## config.mk

```make
export PLATFORM = ihp-sg13g2
export DESIGN_NAME = uart_tx_arbiter
export DESIGN_NICKNAME = d
export VERILOG_FILES = /design/src/rtl/uart_pkg.sv /design/src/rtl/uart_tx_arbiter_rr_arb2.sv /design/src/rtl/uart_tx_arbiter.sv
export SDC_FILE = /design/constraint.sdc
export NUM_CORES = 1
export LEC_CHECK = 0
export BUFFER_PORTS_ARGS = -buffer_cell sg13g2_buf_2
export CORE_MARGIN = 30
export CORE_UTILIZATION = 40
export CTS_BUF_LIST = sg13g2_buf_4 sg13g2_buf_8
export DETAILED_ROUTE_END_ITERATION = 8
export PLACE_DENSITY = 0.85
export SYNTH_ARGS = -nofsm -noshare
export SYNTH_HDL_FRONTEND = slang
export SYNTH_SLANG_ARGS = --single-unit
```

## constraint.sdc

```tcl
create_clock -name clk -period 2.1 [get_ports clk]
set_clock_uncertainty 0.05 [all_clocks]
set_input_delay 0.21 -clock clk [delete_from_list [all_inputs] [get_ports clk]]
set_output_delay 0.21 -clock clk [all_outputs]
set_load 0.02 [all_outputs]
```

## src/rtl/uart_pkg.sv

```systemverilog
// Shared UART register-lane layout, start-bit value and arbiter state encoding.
// Pure definitions: no latency, no flow control.
package uart_pkg;

   localparam int CTRL_LANE   = 3;
   localparam int WDATA_LANE  = 2;
   localparam int RDATA_LANE  = 1;
   localparam int STATUS_LANE = 0;

   localparam logic [7:0] START_BIT = 8'h01;

   // A transmit write touches only the control and write-data lanes.
   localparam logic [3:0] TX_BYTE_MASK = 4'((1 << CTRL_LANE) | (1 << WDATA_LANE));

   typedef enum logic [1:0] {
      ST_IDLE      = 2'd0,
      ST_WRITE     = 2'd1,
      ST_WAIT_BUSY = 2'd2,
      ST_WAIT_IDLE = 2'd3
   } arb_state_t;

   function automatic logic [31:0] tx_word(input logic [7:0] tx_byte);
      tx_word = (32'(START_BIT) << (8 * CTRL_LANE)) | (32'(tx_byte) << (8 * WDATA_LANE));
   endfunction

endpackage

```

## src/rtl/uart_tx_arbiter_rr_arb2.sv

```systemverilog
// Two-way round-robin arbiter: combinational grant, history advances on an accepted grant.
// Zero latency; a tie goes to whoever was not granted last.
module rr_arb2 (
   input  logic       clk,
   input  logic       reset_n,
   input  logic [1:0] valid,
   input  logic       advance,
   output logic [1:0] grant_onehot,
   output logic       grant_id
);

   logic r_last_grant;

   always_comb begin
      grant_onehot = 2'b00;
      case (valid)
         2'b01:   grant_onehot = 2'b01;
         2'b10:   grant_onehot = 2'b10;
         2'b11:   grant_onehot = r_last_grant ? 2'b01 : 2'b10;
         default: grant_onehot = 2'b00;
      endcase
   end

   assign grant_id = grant_onehot[1];

   // Starts at 1 so requester 0 wins the first tie after reset.
   always_ff @(posedge clk or negedge reset_n) begin
      if (!reset_n) begin
         r_last_grant <= 1'b1;
      end else if (advance && (|valid)) begin
         r_last_grant <= grant_id;
      end
   end

endmodule

```

## src/rtl/uart_tx_arbiter.sv

```systemverilog
// Shares one memory-mapped UART between console and trace requesters, one byte per grant.
// Grant pulse in IDLE, write strobe the next cycle; no new grant until the UART reports idle.
module uart_tx_arbiter
   import uart_pkg::*;
#(
   parameter logic [31:0] UART_BASE    = 32'hFFFF_FFF4,
   parameter int          BUSY_TIMEOUT = 16
) (
   input  logic        clk,
   input  logic        reset_n,
   input  logic [1:0]  req_valid,
   input  logic [7:0]  req_data0,
   input  logic [7:0]  req_data1,
   output logic [1:0]  req_ready,
   output logic [31:0] mem_address,
   output logic [31:0] mem_write_data,
   output logic        mem_write,
   output logic [3:0]  byte_mask,
   input  logic [31:0] mem_read_data,
   output logic        busy,
   output logic        grant_id,
   output logic        timeout_err,
   input  logic        err_clr
);

   localparam int               CNT_W    = $clog2(BUSY_TIMEOUT) + 1;
   localparam logic [CNT_W-1:0] CNT_LAST = CNT_W'(BUSY_TIMEOUT - 1);
   localparam logic [CNT_W-1:0] CNT_MAX  = '1;

   arb_state_t       r_state;
   logic [CNT_W-1:0] r_cnt;
   logic             r_mem_write;
   logic [3:0]       r_byte_mask;
   logic [31:0]      r_wdata;
   logic             r_grant_id;
   logic             r_timeout_err;

   logic [1:0] w_grant_onehot;
   logic       w_arb_id;
   logic       w_take;
   logic [7:0] w_tx_byte;
   logic       w_status_busy;
   logic       w_unused_rd;

   // Ready is gated by reset so a held request cannot be acknowledged while in reset.
   assign w_take        = reset_n && (r_state == ST_IDLE) && (|req_valid);
   assign w_tx_byte     = w_arb_id ? req_data1 : req_data0;
   assign w_status_busy = mem_read_data[8 * STATUS_LANE];
   assign w_unused_rd   = ^{mem_read_data[31:8 * RDATA_LANE], mem_read_data[8 * RDATA_LANE - 1:1]};

   rr_arb2 u_arb (
      .clk          (clk),
      .reset_n      (reset_n),
      .valid        (req_valid),
      .advance      (w_take),
      .grant_onehot (w_grant_onehot),
      .grant_id     (w_arb_id)
   );

   always_ff @(posedge clk or negedge reset_n) begin
      if (!reset_n) begin
         r_state       <= ST_IDLE;
         r_cnt         <= '0;
         r_mem_write   <= 1'b0;
         r_byte_mask   <= 4'b0000;
         r_wdata       <= 32'h0;
         r_grant_id    <= 1'b0;
         r_timeout_err <= 1'b0;
      end else begin
         // A timeout set later in this block overrides a same-cycle clear.
         if (err_clr) begin
            r_timeout_err <= 1'b0;
         end
         case (r_state)
            ST_IDLE: begin
               if (w_take) begin
                  r_state     <= ST_WRITE;
                  r_grant_id  <= w_arb_id;
                  r_mem_write <= 1'b1;
                  r_byte_mask <= TX_BYTE_MASK;
                  r_wdata     <= tx_word(w_tx_byte);
               end
            end
            ST_WRITE: begin
               r_state     <= ST_WAIT_BUSY;
               r_cnt       <= '0;
               r_mem_write <= 1'b0;
               r_byte_mask <= 4'b0000;
               r_wdata     <= 32'h0;
            end
            ST_WAIT_BUSY: begin
               if (w_status_busy) begin
                  r_state <= ST_WAIT_IDLE;
               end else if (r_cnt == CNT_LAST) begin
                  r_timeout_err <= 1'b1;
                  r_state       <= ST_IDLE;
               end else if (r_cnt != CNT_MAX) begin
                  r_cnt <= r_cnt + 1'b1;
               end
            end
            ST_WAIT_IDLE: begin
               if (!w_status_busy) begin
                  r_state <= ST_IDLE;
               end
            end
            default: r_state <= ST_IDLE;
         endcase
      end
   end

   assign req_ready      = w_take ? w_grant_onehot : 2'b00;
   assign mem_address    = UART_BASE;
   assign mem_write      = r_mem_write;
   assign byte_mask      = r_byte_mask;
   assign mem_write_data = r_wdata;
   assign busy           = (r_state != ST_IDLE);
   assign grant_id       = r_grant_id;
   assign timeout_err    = r_timeout_err;

endmodule
```

==> impl_metrics.yaml, run 1 <==
yosys:
  avgSynthCellArea_sq_um: 13.06
  yosysWarnings: 1
  netlist_instances: 157
  ys_seq_area_share_pct: 45.40
  ys_types: 24
  syn_area_sq_mm: 0.002050
  synth_seq_cells: 19
run_status:
  outcome: "complete, no violations"
sta:
  setup_violations: 0
  tns_ps: 0
  drv_fanout: 0
  slew-limit-headroom_pct: 91.19
  maxSlewViolCount: 0
  rsz0062_at_grt: "false"
  hold_violations: 0
  timing.final.crit_period_ps: 1340
  finalCritPeriodShare_pct: 63.80
  worst_pin_slew_ps: 220.8
  max_freq_mhz: 746.3
clock_network:
  clkSlewWorstSetupHoldPaths_ps: 40
  cts_tree: "built"
  clock_sink_count: 19
  clkLatencyLatePin_ps: 190
  holdBufCountCts: 0
  numCtsBuffers: 5
  htree_levels: 2
  clockBufferDepth: 2
  cts-root-buf: "buf_4"
  cts_resized: 0
  cts_setup_buffers: 0
power_and_ir_drop:
  internal_power_mw: 0.8521
  power.density_mw_per_mm2: 499.2
  switching_share_pct: 30.45
  comb_power_share_pct: 29.6
  power_leakage_nw: 160.0
  power_mw: 1.225
  p_clk_share_pct: 13.7
  net-switching-power_mw: 0.3732
  ir_worst_vdd_uv: 2096
  p_seq_share_pct: 56.7
floorplan:
  pin_count: 127
  core_sq_mm: 0.004834
  die_h_microns: 131.6
  taps: 0
  die_area_sq_mm: 0.01732
  fp.dieW_microns: 131.6
  initial_core_util_pct: 42.42
  rows: 18
detailed_routing:
  wl_per_cell_microns: 29.49
  num_vias: 925
  first_pass_iters: 4
  routed_wl_microns: 5868
  ant_nets: 0
  drc: 0
  viasPerCell: 4.648
  first_iter_violations: 70
worst_hold_path:
  whs_path_depth: 3
  min_path_type: "in2reg"
placed_design:
  hpwl_microns: 5237
  gp_congestion: 0.5648
  port_buffers: 38
run:
  maxCapViolations: 0
global_route:
  grt_pass1_vias: 936
  grt_pass1_wl_microns: 7704
  grt_use_total_pct: 4.375
  grt_max_degree: 9
  grt.overflow.total: 0
  antenna_found_initial: 0
setup_path:
  crit_path_max_fanout: 8
  required_ps: 1840
  cp.arrival_ps: 1080
  ff2ff_path_depth: 6
  setup.worst_path.end_class: "output pin"
  critPathKind: "in2out"
  crit_path_start_kind: "input pin"
cells_and_area:
  antenna_cells: 0
  final_nets: 253
  area_growth_pct: 19.73
  drive_gt1_share_pct: 23.12
==> worst paths after layout <==
| path | end | slack (ps) | start |
|---|---|---|---|
| setup reg to reg | mem_write_data[17] | 1070 | r_state[1] |
| hold reg to reg | mem_write_data[16] | 240 | mem_write_data[16] |
| hold / removal | mem_write_data[16] | 160 | req_data1[0] |
| max in group asynchronous | r_cnt[0] | 1340 | reset_n |
| min in group asynchronous | mem_write_data[20] | 360 | reset_n |
| setup / recovery | req_ready[1] | 760 | reset_n |
==> Yosys cell counts <==
cell	n	area share [%]
a21o_1	2	1.2
a21oi_1	4	1.8
a22oi_1	8	4.2
and2_1	1	0.44
and3_1	1	0.62
and4_1	1	0.71
buf_1	61	22
buf_2	2	0.89
dfrbpq_1	19	45
inv_1	2	0.53
inv_2	1	0.35
nand2_1	23	8.1
nand2b_1	4	1.8
nand3_1	1	0.44
nand4_1	1	0.53
nor2_1	6	2.1
nor2_2	1	0.53
nor2b_1	3	1.3
nor3_1	4	1.8
nor3_2	1	0.80
nor4_1	1	0.53
o21ai_1	8	3.5
tiehi	1	0.35
tielo	1	0.35
==> sequential cells by signal, indices dropped and copies added (netlist names) <==
signal	count
r_cnt	5
mem_write_data	8
u_arb.r_last_grant	1
byte_mask	1
r_state	2
grant_id	1
timeout_err	1
==> power groups by stage <==
stage | logic (mW) | registers (mW) | clock network, mW
2_1_floorplan | 0.230 | 0.720 | 0
3_5_place_dp | 0.362 | 0.700 | 0
6_report | 0.363 | 0.695 | 0.168
5_1_grt | 0.408 | 0.702 | 0.181
3_3_place_gp | 0.354 | 0.695 | 0
4_1_cts | 0.363 | 0.694 | 0.170
==> cell usage in the layout, fill, tap and decap left out <==
| cell | instances |
|---|---|
| nor3_2 | 1 |
| a22oi_1 | 8 |
| buf_4 | 5 |
| nor4_1 | 1 |
| and2_1 | 1 |
| nand2b_1 | 4 |
| inv_2 | 1 |
| nor2_2 | 1 |
| a21oi_1 | 4 |
| tielo | 28 |
| buf_1 | 6 |
| tiehi | 29 |
| inv_1 | 3 |
| a21o_1 | 2 |
| and4_1 | 1 |
| dfrbpq_1 | 19 |
| buf_2 | 38 |
| nand3_1 | 1 |
| nand4_1 | 1 |
| and3_1 | 1 |
| nor3_1 | 4 |
| o21ai_1 | 8 |
| nand2_1 | 23 |
| nor2_1 | 6 |
| nor2b_1 | 3 |
==> worst max-delay path, cell delays in order <==
cell	delay [ps]
buf_2	60
buf_1	180
nand2_1	140
nor3_2	170
buf_1	180
buf_2	140
==> cell families after synthesis <==
kind of cell    count (synthesis)  synth area share [%]
compound gates                 22                 10.78
buf+inv                        66                 23.37
flops                          19                 45.40
other cells                     2                0.7081
simple gates                   48                 19.74
==> area by class of cell <==
type                            count  area, sq um
Tie cell                           57        413.7
Fill cell                         282         2379
Timing Repair Buffer               44        388.3
Multi-Input combinational cell     70        626.0
Inverter                            3        18.14
Clock inverter                      1        5.443
Clock buffer                        5        72.58
Sequential cell                    19        930.8
==> through the flow <==
stage / hold WS, ps / setup slack [ps] / utilization [%] / cell area [sq um] / std cells
2_1_floorplan: 218.8 / 1158 / - / 2449 / 212
3_5_place_dp: 230.4 / 760.1 / 49.17 / 2377 / 193
5_1_grt: 153.9 / 678.0 / 50.79 / 2455 / 199
3_3_place_gp: 225.3 / 773.8 / 49.17 / 2377 / 193
6_report: 161.2 / 760.1 / 50.79 / 2455 / 199
4_1_cts: 154.9 / 759.2 / 50.79 / 2455 / 199
==> routing by layer <==
metal,routed length (microns),vias up,track usage (%)
Metal1,-,495,-
Metal2,3114,410,10.91
Metal3,2659,20,7.003
Metal4,94,0,0.02610
Metal5,0,-,0
No activity file was read; power rests on OpenSTA's default activity.
==> run 2: changes to the inputs <==
- CORE_UTILIZATION: 40 -> 35
- PLACE_DENSITY: 0.85 -> 0.79
- clock period: 2.1 -> 1.1 ns (I/O delays scaled with it)
==> run 2 against run 1 <==
Net effect: register-to-register slack worse by 920 ps; sequential power up 88%; sequential share of layout area down 0.71 points; combinational power rose by 98%; clock power rose by 90%; clock-buffer cell count unchanged; final cell count rose by 2.0%; power rose by 92%; utilization decreased by 7.1 points; via count shrank 2.2%; die area is 7.6% higher; critical path depth is 1 lower; critical endpoint unchanged; largest cell class unchanged.
==> impl_metrics.yaml, run 2 (synthesis gave the netlist of run 1 again) <==
detailed_routing:
  num_vias: 905
  first_iter_violations: 98
  routed_wl_microns: 5623
  first_pass_iters: 4
  wl_per_cell_microns: 27.70
  ant_nets: 0
  drc: 0
  viasPerCell: 4.458
placed_design:
  gp_congestion: 0.5573
  placed_cell_area_sq_mm: 0.002415
  port_buffers: 38
  post-place-cells: 196
  hpwl_microns: 4986
power_and_ir_drop:
  p_clk_share_pct: 13.6
  ir_worst_vdd_uv: 6991
  switching_share_pct: 30.18
  internal_power_mw: 1.640
  net-switching-power_mw: 0.7091
  comb_power_share_pct: 30.6
  power_leakage_nw: 213.5
  power.density_mw_per_mm2: 939.0
  power_mw: 2.349
  p_seq_share_pct: 55.8
run:
  maxCapViolations: 0
worst_hold_path:
  whs_path_depth: 3
  min_path_type: "in2reg"
global_route:
  grt_max_degree: 9
  grt_pass1_wl_microns: 7293
  grt_pass1_vias: 967
  grt.overflow.total: 0
  grt_use_total_pct: 3.912
  antenna_found_initial: 0
setup_path:
  crit_path_start_kind: "register"
  ff2ff_path_depth: 4
  critPathMaxStageDelay_ps: 190
  path_cells: "nor2_2 -> inv_2 -> nor3_2 -> buf_8 -> buf_2"
  crit_path_max_fanout: 7
  cpMaxStageDelayCell: "dfrbpq_1"
  critPathKind: "reg2out"
  setup.worst_path.end_class: "output pin"
  cp.arrival_ps: 870
  required_ps: 940
cells_and_area:
  post-route-cell-area_sq_mm: 0.002502
  final_nets: 257
  layoutNonFillerInstCount: 203
  antenna_cells: 0
  fillers: 349
  drive_gt1_share_pct: 23.65
  layout_common_cells: "buf_2 (38), tiehi (29), tielo (28), nand2_1 (23), dfrbpq_1 (19)"
  final_common_cell: "buf_2"
  largest_reg_flops: 8
  area_growth_pct: 22.04
sta:
  setup_violations: 0
  worst_pin_slew_ps: 219.5
  timing.final.crit_period_ps: 1034
  finalCritPeriodShare_pct: 94.02
  hold_violations: 0
  slew-limit-headroom_pct: 91.25
  rsz0062_at_grt: "false"
  max_freq_mhz: 967.0
  tns_ps: 0
  drv_fanout: 0
  maxSlewViolCount: 0
floorplan:
  core_sq_mm: 0.005734
  die_area_sq_mm: 0.01864
  die_h_microns: 136.5
  fp.dieW_microns: 136.5
  rows: 20
  taps: 0
  initial_core_util_pct: 35.76
  pin_count: 127
clock_network:
  clock_sink_count: 19
  clkLatencyLatePin_ps: 190
  clkSlewWorstSetupHoldPaths_ps: 40
  cts_tree: "built"
  cts-root-buf: "buf_4"
  htree_levels: 2
  clockBufferDepth: 2
  numCtsBuffers: 5
run_status:
  outcome: "complete, no violations"
## run 2: per-stage QoR
| step | setup WS (ps) | hold WS [ps] | utilization, % |
|---|---|---|---|
| detailed placement | 139.0 | 229.7 | 42.12 |
| global placement | 157.1 | 225.2 | 42.12 |
| floorplan | 158.1 | 157.0 | - |
| CTS | 27.15 | 61.24 | 43.61 |
| finish | 65.82 | 65.99 | 43.64 |
| global route | 3.130 | 63.79 | 43.64 |
## run 2: power groups by stage
stage,combinational [mW],sequential (mW),clock [mW]
final,0.719,1.31,0.319
after global routing,0.792,1.33,0.353
after CTS,0.714,1.31,0.329
after detailed placement,0.710,1.32,0
after global placement,0.701,1.32,0
after floorplan,0.440,1.37,0
## run 2: routing by layer
layer	GRT usage, %	share of wire (%)	routed length (microns)
Metal5	0	0	0
Metal4	0	0.27	15
Metal3	6.482	45	2553
Metal2	9.498	54	3054
## run 2: timing repair
action | 4_1_cts | 5_1_grt
hold buffers | 0 | 0
pin swaps | 1 | 0
resized for setup | 0 | 1
setup buffers | 1 | 0
endpoints found under the setup margin | 1 | 1
## run 2: path summary, 6_finish.rpt
| path | to | slack, ps | start |
|---|---|---|---|
| worst max-delay path | req_ready[1] | 70 | r_state[0] |
| worst min-delay path | mem_write_data[17] | 70 | req_data1[1] |
| worst max register to register | r_cnt[2] | 150 | r_state[0] |
| worst min register to register | mem_write_data[21] | 240 | mem_write_data[21] |
| max in group asynchronous | mem_write_data[18] | 470 | reset_n |
| min in group asynchronous | grant_id | 210 | reset_n |
## run 2: cell type report
type	instances	area [sq um]	area share [%]
tie	57	413.7	16.53
sequential	19	930.8	37.20
timing repair buffer	48	433.6	17.33
clock inverter	1	5.443	0.2175
clock buffer	5	72.58	2.901
inverter	3	18.14	0.7252
multi-input combinational	70	627.8	25.09
## run 2: worst max-delay path, delay by kind of cell (launching register included)
| kind | cells | cell delay, ps |
|---|---|---|
| buffers and inverters | 3 | 270 |
| DFF | 1 | 190 |
| and+or+nand+nor | 2 | 230 |
==> run 3: changes to the inputs <==
- CORE_ASPECT_RATIO: unset -> 1.1
- SETUP_SLACK_MARGIN: unset -> 0.3
- TNS_END_PERCENT: unset -> 1
==> run 3 against run 2 <==
Net effect: first-iteration DRC count decreased by 64%; via count is 3.2% higher; critical path depth increased by 4; clock-buffer cell count unchanged; register-to-register slack lost 80 ps; power grew 3.5%; sequential cell count stayed put; worst setup slack gained 8.0 ps; utilization increased by 2.3 points.
==> impl_metrics.yaml, run 3 (synthesis gave the netlist of run 1 again) <==
run_status:
  outcome: "complete, no violations"
clock_network:
  cts_tree: "built"
  numCtsBuffers: 5
  clock_sink_count: 19
  clkLatencyLatePin_ps: 180
  htree_levels: 2
  clkSlewWorstSetupHoldPaths_ps: 40
  clockBufferDepth: 2
  cts-root-buf: "buf_4"
cells_and_area:
  antenna_cells: 0
  register_area_sq_um: 932.6
  fillers: 353
  final_nets: 267
  largest_reg_flops: 8
  drive_gt1_share_pct: 24.41
  multi_input_area_sq_um: 627.8
  layout_common_cells: "buf_2 (38), tiehi (29), tielo (28), nand2_1 (23), dfrbpq_1 (18)"
  layoutNonFillerInstCount: 213
  post-route-cell-area_sq_mm: 0.002642
  final_common_cell: "buf_2"
  area_growth_pct: 28.85
setup_path:
  rrSetupSlack_ps: 70
  critPathKind: "reg2reg"
  rr_endpoint: "mem_write_data[19]"
  setup.worst_path.end_class: "register"
  cp.arrival_ps: 1040
  crit_path_start_kind: "register"
  ff2ff_path_depth: 9
  worstReg2RegStart: "r_state[0]"
  required_ps: 1120
  crit_path_max_fanout: 3
detailed_routing:
  num_vias: 934
  drt-metal2-wl_microns: 3319
  viasPerCell: 4.385
  first_iter_violations: 35
  routed_wl_microns: 6140
  wl_per_cell_microns: 28.83
  first_pass_iters: 4
  drc: 0
  route.metal3.wl_microns: 2741
  ant_nets: 0
  wl_metal4_microns: 79
power_and_ir_drop:
  ir_worst_vdd_uv: 6428
  switching_share_pct: 30.32
  power_leakage_nw: 207.0
  p_clk_share_pct: 13.1
  p_seq_share_pct: 54.3
  net-switching-power_mw: 0.7371
  comb_power_share_pct: 32.6
  power.density_mw_per_mm2: 920.2
  internal_power_mw: 1.694
placed_design:
  placed_cell_area_sq_mm: 0.002420
  gp_congestion: 0.6011
  pre_cts_ws_ps: 163.5
  hpwl_microns: 5200
  post-place-cells: 194
  port_buffers: 38
floorplan:
  pin_count: 127
  taps: 0
  rows: 21
  fp.dieW_microns: 133.0
  die_area_sq_mm: 0.01865
  initial_core_util_pct: 35.64
  core_sq_mm: 0.005753
  die_h_microns: 140.3
sta:
  rsz0062_at_grt: "true"
  slew-limit-headroom_pct: 91.01
  timing.final.crit_period_ps: 1026
  max_freq_mhz: 974.4
  maxSlewViolCount: 0
  drv_fanout: 0
  worst_pin_slew_ps: 225.5
  finalCritPeriodShare_pct: 93.29
  hold_violations: 0
  setup_violations: 0
  tns_ps: 0
  worst_slack_ps: 73.78
worst_hold_path:
  hp-start: "req_data1[2]"
  min_path_type: "in2reg"
  whs_path_depth: 3
  min_delay_worst_endpoint: "mem_write_data[18]"
global_route:
  grt.overflow.total: 0
  grt_max_degree: 9
  grt_use_total_pct: 4.421
  grt_pass1_vias: 1022
  grt_pass1_wl_microns: 8301
  antenna_found_initial: 0
run:
  maxCapViolations: 0
run 3: cell count changes in the layout (fill, tap and decap cells not counted), sizes merged:
cell  before  now
buf       53   63
run 3: cell type report:
| class | count | share of cell area [%] |
|---|---|---|
| flip-flops and latches | 19 | 35.30 |
| multi-input cells | 70 | 23.76 |
| repair buffers | 58 | 21.50 |
| tie cells | 57 | 15.66 |
| clock buffers | 5 | 2.747 |
| inverters | 3 | 0.8242 |
| clock inverters | 1 | 0.2060 |
run 3: routing by layer:
metal	up-vias	share of wire (%)	track usage (%)
Metal3	16	45	7.269
Metal2	394	54	10.81
Metal4	0	1.3	0
Metal1	524	-	-
Metal5	-	0	0
run 3: worst max path at each step:
stage | start | to | slack, ps | cells after the start
final | r_state[0] | mem_write_data[19] | 70 | 9
after CTS | r_state[0] | req_ready[0] | 80 | 4
after floorplan | r_state[0] | mem_write_data[16] | 180 | 5
after detailed placement | r_state[0] | mem_write_data[16] | 160 | 5
after global placement | r_state[0] | mem_write_data[22] | 160 | 5
after global routing | r_state[0] | mem_write_data[19] | 10 | 9
run 3: power groups by stage:
| stage | Combinational (mW) | Sequential (mW) | Clock [mW] |
|---|---|---|---|
| after floorplan | 0.444 | 1.37 | 0 |
| after global placement | 0.711 | 1.32 | 0 |
| after detailed placement | 0.725 | 1.33 | 0 |
| after CTS | 0.788 | 1.32 | 0.327 |
| after global routing | 0.881 | 1.34 | 0.360 |
| final | 0.793 | 1.32 | 0.317 |
run 3: stage by stage:
step	hold WS (ps)	total power, mW	util [%]
finish	67.29	2.431	45.92
CTS	61.56	2.435	45.92
global placement	224.1	2.033	42.07
detailed placement	228.6	2.052	42.07
floorplan	157.0	1.818	-
global route	56.98	2.579	45.92
run 3: repair_timing:
| action | CTS | global route |
|---|---|---|
| resized for setup | 5 | 0 |
| endpoints found under the setup margin | 19 | 22 |
| hold buffers | 0 | 0 |
| cloned | 0 | 0 |
| setup buffers | 13 | 0 |
| pin swaps | 3 | 3 |
run 3: critical path, cell delays in order (launching register included):
cell and delay, ps:
dfrbpq_2 190, nor2_2 100, inv_4 40, nor3_2 110, buf_1 110, buf_1 80
buf_1 60, buf_1 70, a22oi_1 60, nand2_1 40
